### src/rtl/mem_pipe_if.sv
// mem_pipe_if -- data-memory request/response bus used by the MEM stage.
//   dmem_req_o    : request strobe, high while a load/store is outstanding
//   dmem_we_o     : 1 = store, 0 = load
//   dmem_addr_o   : byte address of the access
//   dmem_wdata_o  : store data
//   dmem_ack_i    : completion strobe from memory
//   dmem_rdata_i  : load data, valid in the ack cycle
// master = pipeline side, slave = memory side.
interface mem_pipe_if;
  logic        dmem_req_o;
  logic        dmem_we_o;
  logic [31:0] dmem_addr_o;
  logic [31:0] dmem_wdata_o;
  logic        dmem_ack_i;
  logic [31:0] dmem_rdata_i;

  modport master (
    output dmem_req_o, dmem_we_o, dmem_addr_o, dmem_wdata_o,
    input  dmem_ack_i, dmem_rdata_i
  );

  modport slave (
    input  dmem_req_o, dmem_we_o, dmem_addr_o, dmem_wdata_o,
    output dmem_ack_i, dmem_rdata_i
  );
endinterface

### src/rtl/mem_pipe.sv
// mem_pipe -- MEM stage of a five-stage pipeline: EX/MEM and MEM/WB
// registers, data-memory handshake, stall generation and a timeout monitor.
//   clk_i, rst_i          : rising-edge clock, synchronous active-high reset
//   ex_*_i                : instruction leaving EX (valid, control, rd, ALU, store data)
//   dmem                  : data-memory bus (mem_pipe_if.master)
//   stall_o               : freezes PC, IF/ID and ID/EX while memory is busy
//   EXMEM_*_o / MEMWB_*_o : forwarding views and register-file write port
//   err_o                 : sticky flag, set once a request has waited 15 cycles
module mem_pipe (
  input  logic              clk_i,
  input  logic              rst_i,
  input  logic              ex_valid_i,
  input  logic              ex_rw_i,
  input  logic              ex_memtoreg_i,
  input  logic              ex_memread_i,
  input  logic              ex_memwrite_i,
  input  logic [4:0]        ex_rd_i,
  input  logic [31:0]       ex_alu_i,
  input  logic [31:0]       ex_wdata_i,
  mem_pipe_if.master        dmem,
  output logic              stall_o,
  output logic              EXMEM_rw_o,
  output logic [4:0]        EXMEM_rd_o,
  output logic [31:0]       EXMEM_data_o,
  output logic              MEMWB_rw_o,
  output logic [4:0]        MEMWB_rd_o,
  output logic [31:0]       MEMWB_data_o,
  output logic              err_o
);

  typedef enum logic {IDLE, WAIT} state_t;

  logic        r_exMemValid;
  logic        r_exMemRw;
  logic        r_exMemMemToReg;
  logic        r_exMemMemRead;
  logic        r_exMemMemWrite;
  logic [4:0]  r_exMemRd;
  logic [31:0] r_exMemAlu;
  logic [31:0] r_exMemWdata;

  logic        r_memWbValid;
  logic        r_memWbRw;
  logic        r_memWbMemToReg;
  logic        r_memWbMemRead;
  logic        r_memWbMemWrite;
  logic [4:0]  r_memWbRd;
  logic [31:0] r_memWbData;

  state_t      r_state;
  logic [3:0]  r_waitCnt;
  logic        r_err;

  logic        w_memOp;
  logic        w_ack;
  logic        w_stall;
  logic [31:0] w_wbData;
  state_t      w_nextState;
  logic [3:0]  w_nextCnt;
  logic        w_nextErr;
  logic        w_unusedMemWb;

  // An ack only counts while a request is actually presented.
  assign w_memOp  = r_exMemValid & (r_exMemMemRead | r_exMemMemWrite);
  assign w_ack    = w_memOp & dmem.dmem_ack_i;
  assign w_stall  = w_memOp & ~dmem.dmem_ack_i;
  assign w_wbData = (r_exMemMemToReg & r_exMemMemRead) ? dmem.dmem_rdata_i : r_exMemAlu;

  assign dmem.dmem_req_o   = w_memOp;
  assign dmem.dmem_we_o    = r_exMemMemWrite;
  assign dmem.dmem_addr_o  = r_exMemAlu;
  assign dmem.dmem_wdata_o = r_exMemWdata;

  assign stall_o      = w_stall;
  assign EXMEM_rw_o   = r_exMemValid & r_exMemRw;
  assign EXMEM_rd_o   = r_exMemRd;
  assign EXMEM_data_o = r_exMemAlu;
  assign MEMWB_rw_o   = r_memWbValid & r_memWbRw;
  assign MEMWB_rd_o   = r_memWbRd;
  assign MEMWB_data_o = r_memWbData;
  assign err_o        = r_err;

  // MEM/WB memory-control bits are carried for completeness but nothing
  // downstream of this block consumes them yet.
  assign w_unusedMemWb = &{1'b0, r_memWbMemToReg, r_memWbMemRead, r_memWbMemWrite};

  // Wait-state tracking: the counter runs only while parked in WAIT and
  // saturates, so err sets once and the request simply stays outstanding.
  always_comb begin
    w_nextState = r_state;
    w_nextCnt   = r_waitCnt;
    w_nextErr   = r_err;
    case (r_state)
      IDLE: begin
        w_nextCnt = 4'd0;
        if (w_memOp && !w_ack) w_nextState = WAIT;
      end
      WAIT: begin
        if (w_ack) begin
          w_nextState = IDLE;
          w_nextCnt   = 4'd0;
        end else if (r_waitCnt != 4'hF) begin
          w_nextCnt = r_waitCnt + 4'd1;
        end
      end
      default: begin
        w_nextState = IDLE;
        w_nextCnt   = 4'd0;
      end
    endcase
    if (w_nextCnt == 4'hF) w_nextErr = 1'b1;
  end

  always_ff @(posedge clk_i) begin
    if (rst_i) begin
      r_state   <= IDLE;
      r_waitCnt <= 4'd0;
      r_err     <= 1'b0;
    end else begin
      r_state   <= w_nextState;
      r_waitCnt <= w_nextCnt;
      r_err     <= w_nextErr;
    end
  end

  // Pipeline registers: EX/MEM freezes during a stall while MEM/WB takes a
  // bubble, so the stalled instruction writes back exactly once.
  always_ff @(posedge clk_i) begin
    if (rst_i) begin
      r_exMemValid    <= 1'b0;
      r_exMemRw       <= 1'b0;
      r_exMemMemToReg <= 1'b0;
      r_exMemMemRead  <= 1'b0;
      r_exMemMemWrite <= 1'b0;
      r_exMemRd       <= 5'd0;
      r_exMemAlu      <= 32'd0;
      r_exMemWdata    <= 32'd0;
      r_memWbValid    <= 1'b0;
      r_memWbRw       <= 1'b0;
      r_memWbMemToReg <= 1'b0;
      r_memWbMemRead  <= 1'b0;
      r_memWbMemWrite <= 1'b0;
      r_memWbRd       <= 5'd0;
      r_memWbData     <= 32'd0;
    end else if (!w_stall) begin
      r_exMemValid    <= ex_valid_i;
      r_exMemRw       <= ex_rw_i;
      r_exMemMemToReg <= ex_memtoreg_i;
      r_exMemMemRead  <= ex_memread_i;
      r_exMemMemWrite <= ex_memwrite_i;
      r_exMemRd       <= ex_rd_i;
      r_exMemAlu      <= ex_alu_i;
      r_exMemWdata    <= ex_wdata_i;
      r_memWbValid    <= r_exMemValid;
      r_memWbRw       <= r_exMemRw;
      r_memWbMemToReg <= r_exMemMemToReg;
      r_memWbMemRead  <= r_exMemMemRead;
      r_memWbMemWrite <= r_exMemMemWrite;
      r_memWbRd       <= r_exMemRd;
      r_memWbData     <= w_wbData;
    end else begin
      r_memWbValid    <= 1'b0;
      r_memWbRw       <= 1'b0;
      r_memWbMemToReg <= 1'b0;
      r_memWbMemRead  <= 1'b0;
      r_memWbMemWrite <= 1'b0;
    end
  end

endmodule

### src/flat_wrapper.sv
// flat-port wrapper written by rule: the top's interface ports become plain ports
module mem_pipe_flat 
  (clk_i, rst_i, ex_valid_i, ex_rw_i, ex_memtoreg_i, ex_memread_i, ex_memwrite_i, ex_rd_i, ex_alu_i, ex_wdata_i, stall_o, EXMEM_rw_o, EXMEM_rd_o, EXMEM_data_o, MEMWB_rw_o, MEMWB_rd_o, MEMWB_data_o, err_o, dmem_dmem_req_o, dmem_dmem_we_o, dmem_dmem_addr_o, dmem_dmem_wdata_o, dmem_dmem_ack_i, dmem_dmem_rdata_i);
  mem_pipe_if dmem_i ();
  input  logic clk_i;
  input  logic rst_i;
  input  logic ex_valid_i;
  input  logic ex_rw_i;
  input  logic ex_memtoreg_i;
  input  logic ex_memread_i;
  input  logic ex_memwrite_i;
  input  logic [4:0] ex_rd_i;
  input  logic [31:0] ex_alu_i;
  input  logic [31:0] ex_wdata_i;
  output logic stall_o;
  output logic EXMEM_rw_o;
  output logic [4:0] EXMEM_rd_o;
  output logic [31:0] EXMEM_data_o;
  output logic MEMWB_rw_o;
  output logic [4:0] MEMWB_rd_o;
  output logic [31:0] MEMWB_data_o;
  output logic err_o;
  output wire logic [$bits(dmem_i.dmem_req_o)-1:0] dmem_dmem_req_o;
  output wire logic [$bits(dmem_i.dmem_we_o)-1:0] dmem_dmem_we_o;
  output wire logic [$bits(dmem_i.dmem_addr_o)-1:0] dmem_dmem_addr_o;
  output wire logic [$bits(dmem_i.dmem_wdata_o)-1:0] dmem_dmem_wdata_o;
  input wire logic [$bits(dmem_i.dmem_ack_i)-1:0] dmem_dmem_ack_i;
  input wire logic [$bits(dmem_i.dmem_rdata_i)-1:0] dmem_dmem_rdata_i;
  assign dmem_dmem_req_o = dmem_i.dmem_req_o;
  assign dmem_dmem_we_o = dmem_i.dmem_we_o;
  assign dmem_dmem_addr_o = dmem_i.dmem_addr_o;
  assign dmem_dmem_wdata_o = dmem_i.dmem_wdata_o;
  assign dmem_i.dmem_ack_i = dmem_dmem_ack_i;
  assign dmem_i.dmem_rdata_i = dmem_dmem_rdata_i;
  mem_pipe u_core (.clk_i(clk_i), .rst_i(rst_i), .ex_valid_i(ex_valid_i), .ex_rw_i(ex_rw_i), .ex_memtoreg_i(ex_memtoreg_i), .ex_memread_i(ex_memread_i), .ex_memwrite_i(ex_memwrite_i), .ex_rd_i(ex_rd_i), .ex_alu_i(ex_alu_i), .ex_wdata_i(ex_wdata_i), .dmem(dmem_i), .stall_o(stall_o), .EXMEM_rw_o(EXMEM_rw_o), .EXMEM_rd_o(EXMEM_rd_o), .EXMEM_data_o(EXMEM_data_o), .MEMWB_rw_o(MEMWB_rw_o), .MEMWB_rd_o(MEMWB_rd_o), .MEMWB_data_o(MEMWB_data_o), .err_o(err_o));
endmodule
### config.mk
export PLATFORM = asap7
export DESIGN_NAME = mem_pipe_flat
export DESIGN_NICKNAME = d
export VERILOG_FILES = /design/src/rtl/mem_pipe_if.sv /design/src/rtl/mem_pipe.sv /design/src/flat_wrapper.sv
export SDC_FILE = /design/constraint.sdc
export NUM_CORES = 1
export LEC_CHECK = 0
export BUFFER_PORTS_ARGS = -buffer_cell BUFx2_ASAP7_75t_R
export CORE_UTILIZATION = 50
export CORNER = TC
export DETAILED_ROUTE_END_ITERATION = 7
export GPL_TIMING_DRIVEN = 0
export PLACE_DENSITY = 0.87
export REMOVE_ABC_BUFFERS = 1
export SLEW_MARGIN = 20
export SYNTH_ARGS = -nofsm -noshare
export SYNTH_HDL_FRONTEND = slang
export SYNTH_SLANG_ARGS = --single-unit
### constraint.sdc
# times in ps, capacitances in fF
create_clock -name clk_i -period 250 [get_ports clk_i]
set_input_delay 12.5 -clock clk_i [delete_from_list [all_inputs] [get_ports clk_i]]
set_output_delay 12.5 -clock clk_i [all_outputs]
set_load 0.5 [all_outputs]
### asap7_excerpts/config.mk
# Some lines of asap7/config.mk
# A value set with ?= is a default, which the design's own settings replace.
export DONT_USE_CELLS          = *x1p*_ASAP7* *xp*_ASAP7*
export DONT_USE_CELLS          += SDF* ICG*
export MIN_ROUTING_LAYER       ?= M2
export MIN_CLK_ROUTING_LAYER   ?= M4
export MAX_ROUTING_LAYER       ?= M7
### asap7_excerpts/tech.lef
# Some lines of asap7/lef/asap7_tech_1x_201209.lef
LAYER M2
  TYPE ROUTING ;
  DIRECTION HORIZONTAL ;
  WIDTH 0.018 ;
  PITCH 0.045 0.036 ;
END M2
LAYER M3
  TYPE ROUTING ;
  DIRECTION VERTICAL ;
  PITCH 0.036 ;
  WIDTH 0.018 ;
END M3
LAYER M4
  TYPE ROUTING ;
  DIRECTION HORIZONTAL ;
  PITCH 0.048 ;
  WIDTH 0.024 ;
END M4
LAYER M5
  TYPE ROUTING ;
  DIRECTION VERTICAL ;
  PITCH 0.048 ;
  WIDTH 0.024 ;
END M5
LAYER M6
  TYPE ROUTING ;
  DIRECTION HORIZONTAL ;
  PITCH 0.064 ;
  WIDTH 0.032 ;
END M6
LAYER M7
  TYPE ROUTING ;
  DIRECTION VERTICAL ;
  PITCH 0.064 ;
  WIDTH 0.032 ;
  TYPE ROUTING ;
  DIRECTION VERTICAL ;
END M7
# Some lines of asap7/lef/asap7sc7p5t_28_R_1x_220121a.lef
SITE asap7sc7p5t
  CLASS CORE ;
  SIZE 0.054 BY 0.270 ;
END asap7sc7p5t
### asap7_excerpts/setRC.tcl
# Some lines of asap7/setRC.tcl
# Resistance in kohm and capacitance in fF, per um of wire. Final timing uses extracted values instead.
set_layer_rc -layer M2 -resistance 4.62311E-02 -capacitance 1.84542E-01
set_layer_rc -layer M3 -resistance 3.63251E-02 -capacitance 1.53955E-01
set_layer_rc -layer M4 -resistance 2.03083E-02 -capacitance 1.89434E-01
set_layer_rc -layer M5 -resistance 1.93005E-02 -capacitance 1.71593E-01
set_layer_rc -layer M6 -resistance 1.18619E-02 -capacitance 1.76146E-01
set_layer_rc -layer M7 -resistance 1.25311E-02 -capacitance 1.47030E-01
set_wire_rc -signal -resistance 3.23151E-02 -capacitance 1.73323E-01
set_wire_rc -clock -resistance 5.13971E-02 -capacitance 1.44549E-01
### asap7_excerpts/cells.lib
/* Parts of the Liberty data used for synthesis and timing (excerpt, values as in the source).
   Cells: for some kinds of gate, the type with the most total area after synthesis of the first
   run. Some cells of the worst setup path after layout of the first run are included. Delay tables
   are given for some arcs of that path, cut to the rows and columns near its slews and loads. Of an
   arc's conditions, only those that set its delay on the path are kept. All files have the units
   and conditions of the first. Other cells, attributes and tables are omitted. */
/* asap7/lib/NLDM/asap7sc7p5t_AO_RVT_TT_nldm_211120.lib.gz */
library (asap7sc7p5t_AO_RVT_TT_nldm_211120) {
  delay_model : table_lookup;
  capacitive_load_unit (1,ff);
  leakage_power_unit : "1pW";
  time_unit : "1ps";
  voltage_unit : "1V";
  nom_temperature : 25;
  nom_voltage : 0.7;
  operating_conditions (PVT_0P7V_25C) {
    process : 1;
    temperature : 25;
    voltage : 0.7;
  }
  lu_table_template (delay_template_7x7_x1) {
    variable_1 : input_net_transition;
    variable_2 : total_output_net_capacitance;
  }
  cell (AO211x2_ASAP7_75t_R) {
    area : 0.23328;
    pin (Y) {
      direction : output;
      function : "(A1 * A2) + (B) + (C)";
      max_capacitance : 92.16;
      timing () {
        related_pin : "A2";
        timing_sense : positive_unate;
        timing_type : combinational;
        cell_rise (delay_template_7x7_x1) {
          index_1 ("20, 40");
          index_2 ("2.88, 5.76");
          values ( \
            "33.9826, 40.6225", \
            "38.5314, 45.1641" \
          );
        }
      }
    }
    pin (A1) {
      direction : input;
      capacitance : 0.904652;
    }
    pin (A2) {
      direction : input;
      capacitance : 0.85239;
    }
    pin (B) {
      direction : input;
      capacitance : 0.820134;
    }
    pin (C) {
      direction : input;
      capacitance : 0.859869;
    }
  }
  cell (AOI221x1_ASAP7_75t_R) {
    area : 0.20412;
    leakage_power () {
      value : 109.734;
    }
    pin (Y) {
      direction : output;
      function : "(!A1 * !B1 * !C) + (!A1 * !B2 * !C) + (!A2 * !B1 * !C) + (!A2 * !B2 * !C)";
      max_capacitance : 46.08;
    }
    pin (A1) {
      direction : input;
      capacitance : 0.882277;
    }
    pin (A2) {
      direction : input;
      capacitance : 0.835462;
    }
    pin (B1) {
      direction : input;
      capacitance : 0.88196;
    }
    pin (B2) {
      direction : input;
      capacitance : 0.841105;
    }
    pin (C) {
      direction : input;
      capacitance : 0.869254;
    }
  }
}
/* asap7/lib/NLDM/asap7sc7p5t_INVBUF_RVT_TT_nldm_220122.lib.gz */
library (asap7sc7p5t_INVBUF_RVT_TT_nldm_211120) {
  lu_table_template (delay_template_7x7_x1) {
    variable_1 : input_net_transition;
    variable_2 : total_output_net_capacitance;
  }
  cell (BUFx24_ASAP7_75t_R) {
    area : 0.4374;
    pin (Y) {
      direction : output;
      function : "A";
      max_capacitance : 1474.56;
      timing () {
        related_pin : "A";
        timing_sense : positive_unate;
        timing_type : combinational;
        cell_fall (delay_template_7x7_x1) {
          index_1 ("5, 10");
          index_2 ("23.04, 46.08, 92.16");
          values ( \
            "27.6257, 32.8015, 41.7679", \
            "29.5122, 34.6494, 43.577" \
          );
        }
      }
    }
    pin (A) {
      direction : input;
      capacitance : 2.35026;
    }
  }
  cell (CKINVDCx16_ASAP7_75t_R) {
    area : 0.4374;
    pin (Y) {
      direction : output;
      function : "!A";
      max_capacitance : 737.28;
      timing () {
        related_pin : "A";
        timing_sense : negative_unate;
        timing_type : combinational;
        cell_fall (delay_template_7x7_x1) {
          index_1 ("10, 20");
          index_2 ("11.52, 23.04");
          values ( \
            "8.44186, 11.1133", \
            "10.7663, 14.2638" \
          );
        }
      }
    }
    pin (A) {
      direction : input;
      capacitance : 9.54042;
    }
  }
}
/* asap7/lib/NLDM/asap7sc7p5t_OA_RVT_TT_nldm_211120.lib.gz */
library (asap7sc7p5t_OA_RVT_TT_nldm_211120) {
  lu_table_template (delay_template_7x7_x1) {
    variable_1 : input_net_transition;
    variable_2 : total_output_net_capacitance;
  }
  cell (OA211x2_ASAP7_75t_R) {
    area : 0.11664;
    leakage_power () {
      value : 158.446;
    }
    pin (Y) {
      direction : output;
      function : "(A1 * B * C) + (A2 * B * C)";
      max_capacitance : 92.16;
      timing () {
        related_pin : "C";
        timing_sense : positive_unate;
        timing_type : combinational;
        when : "(A1 * A2 * B)";
        cell_fall (delay_template_7x7_x1) {
          index_1 ("5, 10");
          index_2 ("1.44, 2.88");
          values ( \
            "37.0058, 41.0607", \
            "38.6479, 42.7264" \
          );
        }
      }
    }
    pin (A1) {
      direction : input;
      capacitance : 0.488092;
    }
    pin (A2) {
      direction : input;
      capacitance : 0.516908;
    }
    pin (B) {
      direction : input;
      capacitance : 0.393812;
    }
    pin (C) {
      direction : input;
      capacitance : 0.404454;
    }
  }
}
/* asap7/lib/NLDM/asap7sc7p5t_SEQ_RVT_TT_nldm_220123.lib */
library (asap7sc7p5t_SEQ_RVT_TT_nldm_220123) {
  lu_table_template (delay_template_7x7) {
    variable_1 : input_net_transition;
    variable_2 : total_output_net_capacitance;
  }
  cell (DFFHQNx1_ASAP7_75t_R) {
    area : 0.2916;
    leakage_power () {
      value : 229.737;
    }
    pin (QN) {
      direction : output;
      function : "IQN";
      max_capacitance : 46.08;
      timing () {
        related_pin : "CLK";
        timing_sense : non_unate;
        timing_type : rising_edge;
        cell_rise (delay_template_7x7) {
          index_1 ("10, 20");
          index_2 ("1.44, 2.88");
          values ( \
            "53.4897, 61.4278", \
            "56.7494, 64.6866" \
          );
        }
      }
    }
    pin (CLK) {
      direction : input;
      capacitance : 0.474736;
    }
    pin (D) {
      direction : input;
      capacitance : 0.558822;
    }
    ff (IQN,IQNN) {
      clocked_on : "CLK";
      next_state : "!D";
    }
  }
}
/* asap7/lib/NLDM/asap7sc7p5t_SIMPLE_RVT_TT_nldm_211120.lib.gz */
library (asap7sc7p5t_SIMPLE_RVT_TT_nldm_211120) {
  lu_table_template (delay_template_7x7_x1) {
    variable_1 : input_net_transition;
    variable_2 : total_output_net_capacitance;
  }
  cell (OR2x2_ASAP7_75t_R) {
    area : 0.08748;
    pin (Y) {
      direction : output;
      function : "(A) + (B)";
      max_capacitance : 92.16;
      timing () {
        related_pin : "A";
        timing_sense : positive_unate;
        timing_type : combinational;
        cell_fall (delay_template_7x7_x1) {
          index_1 ("10, 20");
          index_2 ("1.44, 2.88");
          values ( \
            "24.6665, 28.09", \
            "27.2694, 30.695" \
          );
        }
      }
    }
    pin (A) {
      direction : input;
      capacitance : 0.506717;
    }
    pin (B) {
      direction : input;
      capacitance : 0.520764;
    }
  }
}
=== Yosys cells after proc, flatten, opt, wreduce, memory -nomap -nowiden ===
Index checks and enable logic that the tools add are counted.
Widths: inputs -> output; s select.

* Add/sub/neg operators: 1
* Equal/unequal tests: 2
* Mux-type cells: 7
* Bitwise gates (word level): 9
* Reduce and logical (&&, ||, !) cells: 3

{| class="wikitable"
|+ Operators with widths
! kind !! count
|-
| $mux 32 || 1
|-
| $mux 4 || 2
|-
| $pmux 4 s2 || 1
|-
| $and 1x1->1 || 6
|-
| $add 4x1->4 const B || 1
|-
| $eq 4x4->1 const B || 1
|-
| $ne 4x4->1 const B || 1
|-
| $mux 1 || 2
|-
| $not 1->1 || 2
|-
| $pmux 1 s2 || 1
|-
| $reduce_or 2->1 || 1
|-
| $logic_and 1x1->1 || 1
|-
| $logic_not 1->1 || 1
|-
| $or 1x1->1 || 1
|}

* Flip-flop bits (word level): 119
* Input port bits: 109
* Logic and storage cells: 37

=== Depth between registers and ports, before layout ===
Gate-level depths: netlist of the first run.

* Word-level depth: 7
* Gate-level depth with buffers: 6
* Mapped depth without buffers: 4

=== Least setup slack after synthesis of the first run ===
No wires, ideal clock.

* Kind: register to register
* From: register u_core.r_exMemMemRead
* To: register u_core.r_exMemMemRead
* Setup time: 20.1 ps
* Arrival: 212.6 ps
* Path slack: 17.3 ps
* Stages on the path, launching flop included: 7
* Clock period less this slack: 232.7 ps
* Cells stage by stage: DFFHQNx1 AO211x2 INVx2 BUFx6f BUFx3 NAND2x1 OA211x2

* Word-level cells in the longest chain between the ends: 3

{| class="wikitable"
|+ Ends and longest elaborated chain
! item !! line !! text
|-
| start, declared || mem_pipe.sv:36 || <nowiki>logic r_exMemMemRead;</nowiki>
|-
| start signal, assigned || mem_pipe.sv:149 || <nowiki>r_exMemMemRead <= ex_memread_i;</nowiki>
|-
| $or 1x1->1 || mem_pipe.sv:64 || <nowiki>assign w_memOp = r_exMemValid & (r_exMemMemRead | r_exMemMemWrite);</nowiki>
|-
| $and 1x1->1 || mem_pipe.sv:64 ||
|-
| $and 1x1->1 || mem_pipe.sv:66 || <nowiki>assign w_stall = w_memOp & ~dmem.dmem_ack_i;</nowiki>
|}

Every way passes these cells.
A chain may end at the register's enable or synchronous reset.

=== Worst setup path after layout of the first run ===
* From: register u_core.r_exMemMemWrite (netlist: u_core.dmem.dmem_we_o)
* To: register u_core.r_exMemAlu[21] (netlist: u_core.EXMEM_data_o[21])

* Word-level cells in the longest chain between the ends: 3

{| class="wikitable"
|+ Ends and longest elaborated chain
! item !! line !! text
|-
| start, declared || mem_pipe.sv:37 || <nowiki>logic r_exMemMemWrite;</nowiki>
|-
| start signal, assigned || mem_pipe.sv:150 || <nowiki>r_exMemMemWrite <= ex_memwrite_i;</nowiki>
|-
| $or 1x1->1 || mem_pipe.sv:64 ||
|-
| $and 1x1->1 || mem_pipe.sv:64 ||
|-
| $and 1x1->1 || mem_pipe.sv:66 ||
|-
| end signal, assigned || mem_pipe.sv:152 || <nowiki>r_exMemAlu <= ex_alu_i;</nowiki>
|-
| end, declared || mem_pipe.sv:39 || <nowiki>logic [31:0] r_exMemAlu;</nowiki>
|}

Every way passes these cells.

=== Use of the excerpt's cells after synthesis of the first run ===
{| class="wikitable"
|+ Instances and area
! cell !! count !! total area (µm²)
|-
| DFFHQNx1 || 119 || 34.700
|-
| OA211x2 || 78 || 9.098
|-
| AOI221x1 || 32 || 6.532
|-
| OR2x2 || 70 || 6.124
|-
| AO211x2 || 1 || 0.233
|-
| types not in the excerpt (16) || 284 || 19.975
|-
| all cells || 584 || 76.662
|}

=== Worst setup path after layout of the first run, arc by arc ===
Extracted parasitics: loads include the wires, and delays are computed at the effective capacitance, not at the whole load.

* Kind: register to register
* Launch clock arrival: 81.8 ps

{| class="wikitable"
|+ Arcs
! cell !! pins !! transitions !! wire delay to the input (ps) !! input transition (ps) !! fanout !! output load (fF) !! arc delay (ps)
|-
| DFFHQNx1 || CLK->QN || rise->rise || 0.0 || 13.3 || 2 || 2.54 || 60.4
|-
| AO211x2 || A2->Y || rise->rise || 0.5 || 34.9 || 3 || 4.47 || 40.7
|-
| BUFx16f || A->Y || rise->rise || 0.7 || 27.3 || 2 || 10.87 || 25.5
|-
| CKINVDCx16 || A->Y || rise->fall || 2.4 || 15.3 || 2 || 3.16 || 7.4
|-
| BUFx24 || A->Y || fall->fall || 0.3 || 5.9 || 2 || 3.82 || 23.6
|-
| BUFx3 || A->Y || fall->fall || 0.7 || 10.0 || 2 || 6.41 || 24.3
|-
| BUFx12f || A->Y || fall->fall || 2.1 || 21.1 || 7 || 6.66 || 22.0
|-
| OR2x2 || A->Y || fall->fall || 1.1 || 10.2 || 1 || 0.83 || 23.3
|-
| OA211x2 || C->Y || fall->fall || 0.1 || 9.0 || 1 || 0.63 || 36.0
|}

* Arrival: 352.8 ps
* Data required time: 324.1 ps
* Path slack: -28.7 ps

==> results of run 1 <==
==> layer usage <==
layer | up-vias | wire [microns] | global-route usage, %
M7 | - | 0 | 0
M3 | 736 | 1345 | 28.02
M1 | 2849 | - | -
M6 | 0 | 0 | 0
M4 | 173 | 355 | 6.915
M2 | 3983 | 807 | 27.37
M5 | 0 | 136 | 4.698
==> per-stage QoR <==
step	hold slack [ps]	setup TNS [ps]	total power, W
2_1_floorplan	9.700	-31023	0.0007527
3_3_place_gp	40.60	-46813	0.0008502
3_5_place_dp	40.71	-8797	0.0008546
4_1_cts	-17.40	-2081	0.001579
5_1_grt	5.489	-2116	0.001644
6_report	8.037	-1643	0.001614
==> synth_stat cells <==
master and number:
AOI211x1_ASAP7_75t_R 1, OA21x2_ASAP7_75t_R 36, INVx1_ASAP7_75t_R 113, AND3x1_ASAP7_75t_R 2, AO22x1_ASAP7_75t_R 1, OR2x2_ASAP7_75t_R 70, BUFx3_ASAP7_75t_R 3, BUFx2_ASAP7_75t_R 68
OAI21x1_ASAP7_75t_R 1, OR4x1_ASAP7_75t_R 1, AO211x2_ASAP7_75t_R 1, BUFx6f_ASAP7_75t_R 5, DFFHQNx1_ASAP7_75t_R 119, NOR3x1_ASAP7_75t_R 1, NAND2x1_ASAP7_75t_R 41, OR3x1_ASAP7_75t_R 4
OA211x2_ASAP7_75t_R 78, NOR2x1_ASAP7_75t_R 5, AOI21x1_ASAP7_75t_R 1, AOI221x1_ASAP7_75t_R 32, INVx2_ASAP7_75t_R 1
==> state kept, by name (all words and copies together), names as in the netlist <==
name / cells
u_core.r_exMemMemRead: 1
u_core.dmem.dmem_wdata_o: 32
u_core.r_exMemRw: 1
u_core.r_memWbValid: 1
u_core.r_memWbRw: 1
u_core.EXMEM_data_o: 32
u_core.EXMEM_rd_o: 5
u_core.MEMWB_data_o: 32
u_core.r_exMemValid: 1
u_core.err_o: 1
u_core.MEMWB_rd_o: 5
u_core.r_state: 1
u_core.dmem.dmem_we_o: 1
u_core.r_exMemMemToReg: 1
u_core.r_waitCnt: 4
==> cell families (layout without fill, tap and decap cells) <==
family | Yosys count | in the layout | synth area share (%)
buffers and inverters | 190 | 688 | 14.28
AND/OR/NAND/NOR | 124 | 124 | 14.26
flip-flops | 119 | 119 | 45.26
AO/OA/AOI/OAI | 151 | 151 | 26.19
==> critical path: stages (launching register included) <==
cell	delay [ps]
DFFHQNx1_ASAP7_75t_R	60
AO211x2_ASAP7_75t_R	41
BUFx16f_ASAP7_75t_R	25
CKINVDCx16_ASAP7_75t_R	7
BUFx24_ASAP7_75t_R	24
BUFx3_ASAP7_75t_R	24
BUFx12f_ASAP7_75t_R	22
OR2x2_ASAP7_75t_R	23
OA211x2_ASAP7_75t_R	36
==> power groups by stage <==
| stage | clock network (W) | registers [W] | logic [W] |
|---|---|---|---|
| after floorplan | 0 | 0.000636 | 0.000117 |
| after global placement | 0 | 0.000638 | 0.000213 |
| after detailed placement | 0 | 0.000638 | 0.000217 |
| after CTS | 0.000677 | 0.000623 | 0.000280 |
| after global routing | 0.000699 | 0.000626 | 0.000319 |
| final | 0.000680 | 0.000625 | 0.000309 |
==> what timing repair did <==
item	CTS	global route
cloned	10	0
hold endpoints to repair	111	37
pin swaps	4	1
resized for setup	37	2
setup buffers	16	5
endpoints found under the setup margin	114	113
hold buffers	186	64
==> worst max path at each step <==
stage,startpoint,to,slack [ps],cells past startpoint
2_1_floorplan,u_core.r_exMemMemRead$_SDFFE_PP0N_,u_core.EXMEM_data_o[0]$_SDFFE_PP0N_,-299,4
3_3_place_gp,u_core.r_exMemMemRead$_SDFFE_PP0N_,u_core.dmem.dmem_wdata_o[11]$_SDFFE_PP0N_,-438,4
3_5_place_dp,u_core.r_exMemMemRead$_SDFFE_PP0N_,u_core.dmem.dmem_wdata_o[3]$_SDFFE_PP0N_,-116,7
4_1_cts,u_core.dmem.dmem_we_o$_SDFFE_PP0N_,stall_o,-32,6
5_1_grt,u_core.dmem.dmem_we_o$_SDFFE_PP0N_,stall_o,-32,5
6_report,u_core.dmem.dmem_we_o$_SDFFE_PP0N_,u_core.EXMEM_data_o[21]$_SDFFE_PP0N_,-29,8
==> final cells by class <==
type	instances	share of cell area (%)
Timing Repair inverter	2	0.2117
Tap cell	90	2.117
Clock inverter	3	0.2000
Inverter	114	4.352
Multi-Input combinational cell	275	25.07
Clock buffer	28	4.341
Timing Repair Buffer	541	35.71
Sequential cell	119	28.00
==> results.sh, run 1 <==
export IMPL_ranking_of_synthesized_cells_by_area="DFFHQNx1_ASAP7_75t_R, OA211x2_ASAP7_75t_R, AOI221x1_ASAP7_75t_R"
export IMPL_timing_final_hold_violations=0
export IMPL_floorplan_die_area_sq_um=206.8
export IMPL_grt_total_usage_pct=13.72
export IMPL_first_global_vias=6921
export IMPL_rsz0062_at_grt="yes"
export IMPL_ff2ff_setup_slack_ps=-29
export IMPL_cp_arrival_ps=353
export IMPL_drt_wirelength_per_cell_microns=2.256
export IMPL_clk_path_buf_depth=2
export IMPL_detailedRoute_firstPassIterationCount=5
export IMPL_sequentialPowerShare_pct=38.7
export IMPL_share_clk_of_total_power_pct=42.2
export IMPL_synth_warning_count=1
export IMPL_worstSetupEndpointType="register"
export IMPL_cap_viol_max_count=0
export IMPL_via_per_inst=6.605
export IMPL_totalWireLength_microns=2644
export IMPL_critical_path_startpoint_type="register"
export IMPL_count_of_different_cell_masters_after_synthesis=21
export IMPL_syn_cell_area_sq_um=76.66
export IMPL_clock_skew_final_ps=7.687
export IMPL_number_of_placed_instances_with_taps_included=862
export IMPL_static_leakage_power_nw=123.5
export IMPL_pin_count_of_the_biggest_net_entering_global_routing=38
export IMPL_finalWeightedCongestion=0.5585
export IMPL_power_frac_comb_pct=19.1
export IMPL_core_area_sq_um=149.6
export IMPL_seqCellArea_sq_um=34.70
export IMPL_diodes=0
export IMPL_clock_transition_at_the_registers_of_the_reported_paths_ps=15
export IMPL_hold_path_end="u_core.MEMWB_data_o[1]$_SDFFE_PP0N_"
export IMPL_final_worst_path_period_share_pct=111.5
export IMPL_drt_drc_violations_left=0
export IMPL_maxClockFrequency_mhz=3589
export IMPL_cts_tree="done"
export IMPL_standard_cell_row_count=45
export IMPL_setup_violations_final=102
export IMPL_outcome="complete, but fails checks"
export IMPL_placement_cell_area_sq_um=94.62
export IMPL_die_w_microns=14.38
export IMPL_power_switching_share_pct=23.29
export IMPL_synth_largest_type_area_fraction_pct=45.26
export IMPL_syn_avg_cell_area_sq_um=0.1313
export IMPL_final_cell_mix="BUFx2_ASAP7_75t_R, DFFHQNx1_ASAP7_75t_R, INVx1_ASAP7_75t_R"
export IMPL_worstMarginPinSlew_ps=207.5
export IMPL_floorplan_initialDensity_pct=51.25
export IMPL_total_switching_power_w=0.0003759
export IMPL_post_synth_top_area_cell="DFFHQNx1_ASAP7_75t_R"
export IMPL_stdcell_area_sq_um=123.9
export IMPL_critical_path_class="reg -> reg"
export IMPL_crit_path_max_fanout=7
export IMPL_grt_pass1_wl_microns=3583
export IMPL_cts_root_buffer_cell="BUFx4_ASAP7_75t_R"
export IMPL_antenna_left=0
export IMPL_hold_depth=6
export IMPL_area_growth_pct=61.68
export IMPL_design_final_nets=1179
export IMPL_io_pin_count=253
export IMPL_reg2reg_depth=8
export IMPL_cts_buffer_count=17
export IMPL_power_per_cell_area_nw_per_um2=13020
export IMPL_numClockSinks=119
export IMPL_timing_hold_worst_class="in -> reg"
export IMPL_final_critical_path_setup_slack_ps=-28.65
export IMPL_power_internal_w=0.001238
export IMPL_die_height_microns=14.38
export IMPL_drive_above_1_share_pct=70.43
export IMPL_violations="negative setup slack"
export IMPL_synth_cells=584
export IMPL_num_vias=7741
export IMPL_hold_path_startpoint="dmem_dmem_rdata_i[1]"
export IMPL_area_of_the_multi_input_gates_sq_um=31.07
export IMPL_clock_latency_ps=84
export IMPL_drt_iter0_markers=119
export IMPL_grt_overflow=0
export IMPL_post_layout_nonfiller_instances=1172
export IMPL_post_route_min_period_ps=278.7
export IMPL_dp_slack_ps=-116.3
export IMPL_timing_rr_end="u_core.EXMEM_data_o[21]$_SDFFE_PP0N_"
export IMPL_reg_to_reg_startpoint="u_core.dmem.dmem_we_o$_SDFFE_PP0N_"
export IMPL_max_slew_violation_count=0
export IMPL_yosys_register_bits=119
export IMPL_relSlewSlack_pct=35.15
export IMPL_synth_yosys_seq_area_share_pct=45.26
export IMPL_detailedPlacementHpwl_microns=1258
export IMPL_vdd_ir_drop_worst_mv=6.282
export IMPL_htreeDepth=4
export IMPL_final_fill_count=516
export IMPL_mostFrequentLayoutCell="BUFx2_ASAP7_75t_R"
export IMPL_finish_utilization_pct=82.86
export IMPL_cp_data_required_time_ps=324
export IMPL_numPortBuffers=252
Note: power is estimated with default switching activity, not from simulation.
==> run 2: changes to the inputs <==
- PLACE_DENSITY: 0.87 -> 0.83
==> results.sh, run 2 (same netlist as run 1, synthesis figures left out) <==
export IMPL_outcome="complete, but fails checks"
export IMPL_timing_hold_worst_class="in -> reg"
export IMPL_final_cell_mix="BUFx2_ASAP7_75t_R, DFFHQNx1_ASAP7_75t_R, INVx1_ASAP7_75t_R"
export IMPL_setup_violations_final=29
export IMPL_htreeDepth=4
export IMPL_cp_arrival_ps=256
export IMPL_static_leakage_power_nw=118.6
export IMPL_core_area_sq_um=149.6
export IMPL_violations="negative setup slack"
export IMPL_post_layout_nonfiller_instances=1163
export IMPL_critical_path_class="reg -> out"
export IMPL_die_w_microns=14.38
export IMPL_worstMarginPinSlew_ps=146.5
export IMPL_area_of_the_multi_input_gates_sq_um=31.07
export IMPL_final_critical_path_setup_slack_ps=-18.82
export IMPL_floorplan_initialDensity_pct=51.25
export IMPL_diodes=0
export IMPL_totalWireLength_microns=2494
export IMPL_clock_transition_at_the_registers_of_the_reported_paths_ps=14
export IMPL_first_global_vias=7206
export IMPL_detailedPlacementHpwl_microns=1298
export IMPL_number_of_placed_instances_with_taps_included=863
export IMPL_relSlewSlack_pct=54.23
export IMPL_clock_latency_ps=83
export IMPL_drt_iter0_markers=131
export IMPL_setup_tns_final_ps=-346.2
export IMPL_numPortBuffers=252
export IMPL_mostFrequentLayoutCell="BUFx2_ASAP7_75t_R"
export IMPL_design_final_nets=1170
export IMPL_finalWeightedCongestion=0.5696
export IMPL_max_slew_violation_count=0
export IMPL_antenna_left=0
export IMPL_drt_wirelength_per_cell_microns=2.144
export IMPL_floorplan_die_area_sq_um=206.8
export IMPL_maxClockFrequency_mhz=3720
export IMPL_drive_above_1_share_pct=70.18
export IMPL_cp_data_required_time_ps=238
export IMPL_io_pin_count=253
export IMPL_vdd_ir_drop_worst_mv=6.106
export IMPL_power_per_cell_area_nw_per_um2=13260
export IMPL_cap_viol_max_count=0
export IMPL_via_per_inst=6.563
export IMPL_clock_skew_final_ps=4.937
export IMPL_cts_buffer_count=17
export IMPL_rsz0062_at_grt="yes"
export IMPL_critical_path_startpoint_type="register"
export IMPL_grt_overflow=0
export IMPL_worstSetupEndpointType="output port"
export IMPL_cts_tree="done"
export IMPL_area_growth_pct=58.96
export IMPL_timing_final_hold_violations=0
export IMPL_num_vias=7633
export IMPL_numClockSinks=119
export IMPL_seqCellArea_sq_um=34.70
export IMPL_post_route_min_period_ps=268.8
export IMPL_die_height_microns=14.38
export IMPL_grt_total_usage_pct=13.21
export IMPL_drt_drc_violations_left=0
export IMPL_cts_root_buffer_cell="BUFx4_ASAP7_75t_R"
export IMPL_standard_cell_row_count=45
export IMPL_clk_path_buf_depth=2
export IMPL_crit_path_max_fanout=3
export IMPL_detailedRoute_firstPassIterationCount=4
export IMPL_final_worst_path_period_share_pct=107.5
export IMPL_pin_count_of_the_biggest_net_entering_global_routing=39
export IMPL_grt_pass1_wl_microns=3515
export IMPL_final_fill_count=508
-- run 2: cell types whose count changed in the layout (fill, tap and decap cells not counted), sizes merged --
cell     before  now
CKINVDC       1    0
BUF         569  561
-- run 2: metrics by stage --
| step | area [sq um] | total power, W | hold WS (ps) | setup WS [ps] | util [%] |
|---|---|---|---|---|---|
| floorplan | 70.71 | 0.0007527 | 9.700 | -299.3 | - |
| global placement | 91.71 | 0.0008503 | 40.96 | -426.3 | 61.31 |
| detailed placement | 94.84 | 0.0008560 | 40.97 | -79.74 | 63.40 |
| CTS | 115.9 | 0.001583 | -17.87 | -18.49 | 77.50 |
| global route | 121.9 | 0.001646 | 0.8594 | -29.71 | 81.46 |
| finish | 121.9 | 0.001615 | 2.172 | -18.82 | 81.46 |
-- run 2: critical path: stages (launching register included) --
cell                  delay (ps)
DFFHQNx1_ASAP7_75t_R          56
AO211x2_ASAP7_75t_R           41
INVx5_ASAP7_75t_R             10
BUFx24_ASAP7_75t_R            26
BUFx16f_ASAP7_75t_R           20
BUFx6f_ASAP7_75t_R            16
-- run 2: report_power, final --
group | internal (W) | switching [W]
combinational | 0.000186 | 0.000115
clock | 0.000456 | 0.000235
sequential | 0.000604 | 0.0000205
total | 0.00124 | 0.000370
-- run 2: worst paths after layout --
kind | end | cells after the start | from | slack, ps
worst min-delay path | u_core.EXMEM_data_o[18]$_SDFFE_PP0N_ | 4 | ex_alu_i[18] | 2
worst max register to register | u_core.dmem.dmem_wdata_o[7]$_SDFFE_PP0N_ | 7 | u_core.dmem.dmem_we_o$_SDFFE_PP0N_ | -18
worst max-delay path | stall_o | 5 | u_core.dmem.dmem_we_o$_SDFFE_PP0N_ | -19
worst min register to register | u_core.MEMWB_data_o[21]$_SDFFE_PP0N_ | 1 | u_core.MEMWB_data_o[21]$_SDFFE_PP0N_ | 62
-- run 2: final cells by class --
class                      count  area share, %
clock buffer                  28          4.523
clock inverter                 3         0.1795
inverter                     114          4.152
multi-input combinational    275          25.50
sequential                   119          28.48
tap                           90          2.154
timing repair buffer         533          34.97
timing repair inverter         1        0.04786
-- run 2: timing repair --
action / in CTS / in global routing
gates resized for setup: 7 / 14
endpoints found under the hold margin: 111 / 64
pin swaps: 1 / 0
setup endpoints to repair: 102 / 62
cloned: 5 / 5
setup buffers: 10 / 3
hold buffers: 182 / 66
-- run 2: routing by layer --
| metal | GRT usage, % | vias up | routed length, microns |
|---|---|---|---|
| M1 | - | 2831 | - |
| M2 | 25.58 | 3923 | 749 |
| M3 | 26.41 | 711 | 1232 |
| M4 | 7.067 | 168 | 371 |
| M5 | 5.744 | 0 | 141 |
| M6 | 0 | 0 | 0 |
| M7 | 0 | - | 0 |
==> run 3: changes to the inputs <==
- CTS_BUF_LIST: default -> BUFx8_ASAP7_75t_R BUFx16f_ASAP7_75t_R
==> results.sh, run 3 (same netlist as run 1, synthesis figures left out) <==
export IMPL_design_final_nets=1066
export IMPL_cts_buffer_count=17
export IMPL_first_global_vias=6977
export IMPL_drt_drc_violations_left=0
export IMPL_setup_violations_final=21
export IMPL_violations="negative hold slack, negative setup slack"
export IMPL_vdd_ir_drop_worst_mv=6.005
export IMPL_path_delay_family="buffers and inverters"
export IMPL_floorplan_die_area_sq_um=206.8
export IMPL_htreeDepth=4
export IMPL_num_vias=6835
export IMPL_antenna_left=0
export IMPL_timing_hold_worst_class="in -> reg"
export IMPL_timing_critical_path_buf_inv=4
export IMPL_cap_viol_max_count=0
export IMPL_cp_slowest_cell="DFFHQNx1_ASAP7_75t_R"
export IMPL_final_critical_path_setup_slack_ps=-9.600
export IMPL_rsz0062_at_grt="yes"
export IMPL_cp_arrival_ps=247
export IMPL_detailedRoute_firstPassIterationCount=6
export IMPL_pin_count_of_the_biggest_net_entering_global_routing=39
export IMPL_detailedPlacementHpwl_microns=1298
export IMPL_critical_path_class="reg -> out"
export IMPL_timing_final_hold_violations=3
export IMPL_max_slew_violation_count=0
export IMPL_cts_tree="done"
export IMPL_clock_latency_ps=76
export IMPL_floorplan_initialDensity_pct=51.25
export IMPL_core_area_sq_um=149.6
export IMPL_holdWs_ps=-2.274
export IMPL_clock_transition_at_the_registers_of_the_reported_paths_ps=11
export IMPL_post_route_min_period_ps=259.6
export IMPL_via_per_inst=6.454
export IMPL_final_cell_mix="BUFx2_ASAP7_75t_R, DFFHQNx1_ASAP7_75t_R, INVx1_ASAP7_75t_R"
export IMPL_maxClockFrequency_mhz=3852
export IMPL_finalWeightedCongestion=0.5696
export IMPL_grt_total_usage_pct=12.29
export IMPL_outcome="complete, but fails checks"
export IMPL_static_leakage_power_nw=110.6
export IMPL_io_pin_count=253
export IMPL_final_worst_path_period_share_pct=103.8
export IMPL_drt_wirelength_per_cell_microns=1.980
export IMPL_mostFrequentLayoutCell="BUFx2_ASAP7_75t_R"
export IMPL_clk_path_buf_depth=2
export IMPL_diodes=0
export IMPL_clock_skew_final_ps=5.006
export IMPL_drt_iter0_markers=141
export IMPL_worstMarginPinSlew_ps=144.8
export IMPL_power_per_cell_area_nw_per_um2=14800
export IMPL_numClockSinks=119
export IMPL_drive_above_1_share_pct=66.67
export IMPL_worstSetupEndpointType="output port"
export IMPL_totalWireLength_microns=2097
export IMPL_cts_root_buffer_cell="BUFx8_ASAP7_75t_R"
export IMPL_critical_path_startpoint_type="register"
export IMPL_standard_cell_row_count=45
export IMPL_die_height_microns=14.38
export IMPL_cp_data_required_time_ps=238
export IMPL_critical_path_cell_chain="AO211x2, INVx5, BUFx24, BUFx16f, BUFx6f"
export IMPL_crit_path_max_fanout=3
export IMPL_crit_path_max_incr_delay_ps=55
export IMPL_grt_pass1_wl_microns=3308
export IMPL_grt_overflow=0
export IMPL_relSlewSlack_pct=54.76
export IMPL_numPortBuffers=252
export IMPL_die_w_microns=14.38
export IMPL_area_growth_pct=50.08
export IMPL_placement_cell_area_sq_um=94.84
export IMPL_stdcell_area_sq_um=115.1
[run 3: changes by cell type in the layout (fill, tap and decap cells not counted)]
| cell | change |
|---|---|
| BUFx4f_ASAP7_75t_R | -3 |
| BUFx2_ASAP7_75t_R | -103 |
| BUFx6f_ASAP7_75t_R | -2 |
| BUFx8_ASAP7_75t_R | +3 |
| BUFx24_ASAP7_75t_R | -2 |
| INVx1_ASAP7_75t_R | +3 |
| BUFx4_ASAP7_75t_R | -1 |
| INVx2_ASAP7_75t_R | +4 |
| BUFx16f_ASAP7_75t_R | +18 |
| BUFx12f_ASAP7_75t_R | -1 |
| BUFx10_ASAP7_75t_R | -20 |
[run 3: worst register-to-register path, stage by stage (launching register included)]
cell and delay (ps):
DFFHQNx1_ASAP7_75t_R 55, AO211x2_ASAP7_75t_R 42, BUFx3_ASAP7_75t_R 37, BUFx12f_ASAP7_75t_R 29, BUFx12f_ASAP7_75t_R 32, OA21x2_ASAP7_75t_R 34
AOI221x1_ASAP7_75t_R 15
[run 3: where the power goes]
part | switching [W] | internal, W
clock | 0.000267 | 0.000540
sequential | 0.0000197 | 0.000606
combinational | 0.000102 | 0.000167
[run 3: timing repair]
item	in CTS	in global routing
hold buffers	148	0
gates cloned	5	1
setup buffers	11	2
setup endpoints to repair	102	66
endpoints found under the hold margin	111	0
resized for setup	8	2
pin swaps	1	0
[run 3: per-layer routing]
metal | vias up | routed length (microns) | GRT usage (%)
M7 | - | 0 | 0
M6 | 2 | 0 | 0
M5 | 2 | 142 | 5.724
M4 | 160 | 306 | 6.953
M3 | 567 | 946 | 23.48
M2 | 3481 | 701 | 24.39
M1 | 2623 | - | -
[run 3: stage by stage]
stage | setup WS [ps] | total power (W) | setup TNS, ps | cells | utilization (%)
6_report | -9.600 | 0.001702 | -85.78 | 1059 | 76.91
5_1_grt | -20.44 | 0.001739 | -329.7 | 1059 | 76.91
4_1_cts | -10.40 | 0.001701 | -17.25 | 1057 | 76.73
3_5_place_dp | -79.74 | 0.0008560 | -5039 | 863 | 63.40
3_3_place_gp | -426.3 | 0.0008503 | -45448 | 850 | 61.31
2_1_floorplan | -299.3 | 0.0007527 | -31023 | 508 | -
[run 3: final cells by class]
| cell class | count | area [sq um] |
|---|---|---|
| sequential | 119 | 34.70 |
| timing repair buffer | 429 | 34.66 |
| fill | 576 | 34.54 |
| multi-input combinational | 275 | 31.07 |
| clock buffer | 21 | 6.299 |
| inverter | 114 | 5.059 |
| tap | 90 | 2.624 |
| clock inverter | 10 | 0.5832 |
| timing repair inverter | 1 | 0.05832 |
[run 3: path summary, 6_finish.rpt]
kind	endpoint	cells past startpoint	slack, ps	startpoint
min reg2reg	u_core.MEMWB_data_o[25]$_SDFFE_PP0N_	1	62	u_core.MEMWB_data_o[25]$_SDFFE_PP0N_
max	stall_o	5	-10	u_core.dmem.dmem_we_o$_SDFFE_PP0N_
min	u_core.MEMWB_data_o[3]$_SDFFE_PP0N_	2	-2	rst_i
max reg2reg	u_core.MEMWB_data_o[15]$_SDFFE_PP0N_	6	-9	u_core.dmem.dmem_we_o$_SDFFE_PP0N_
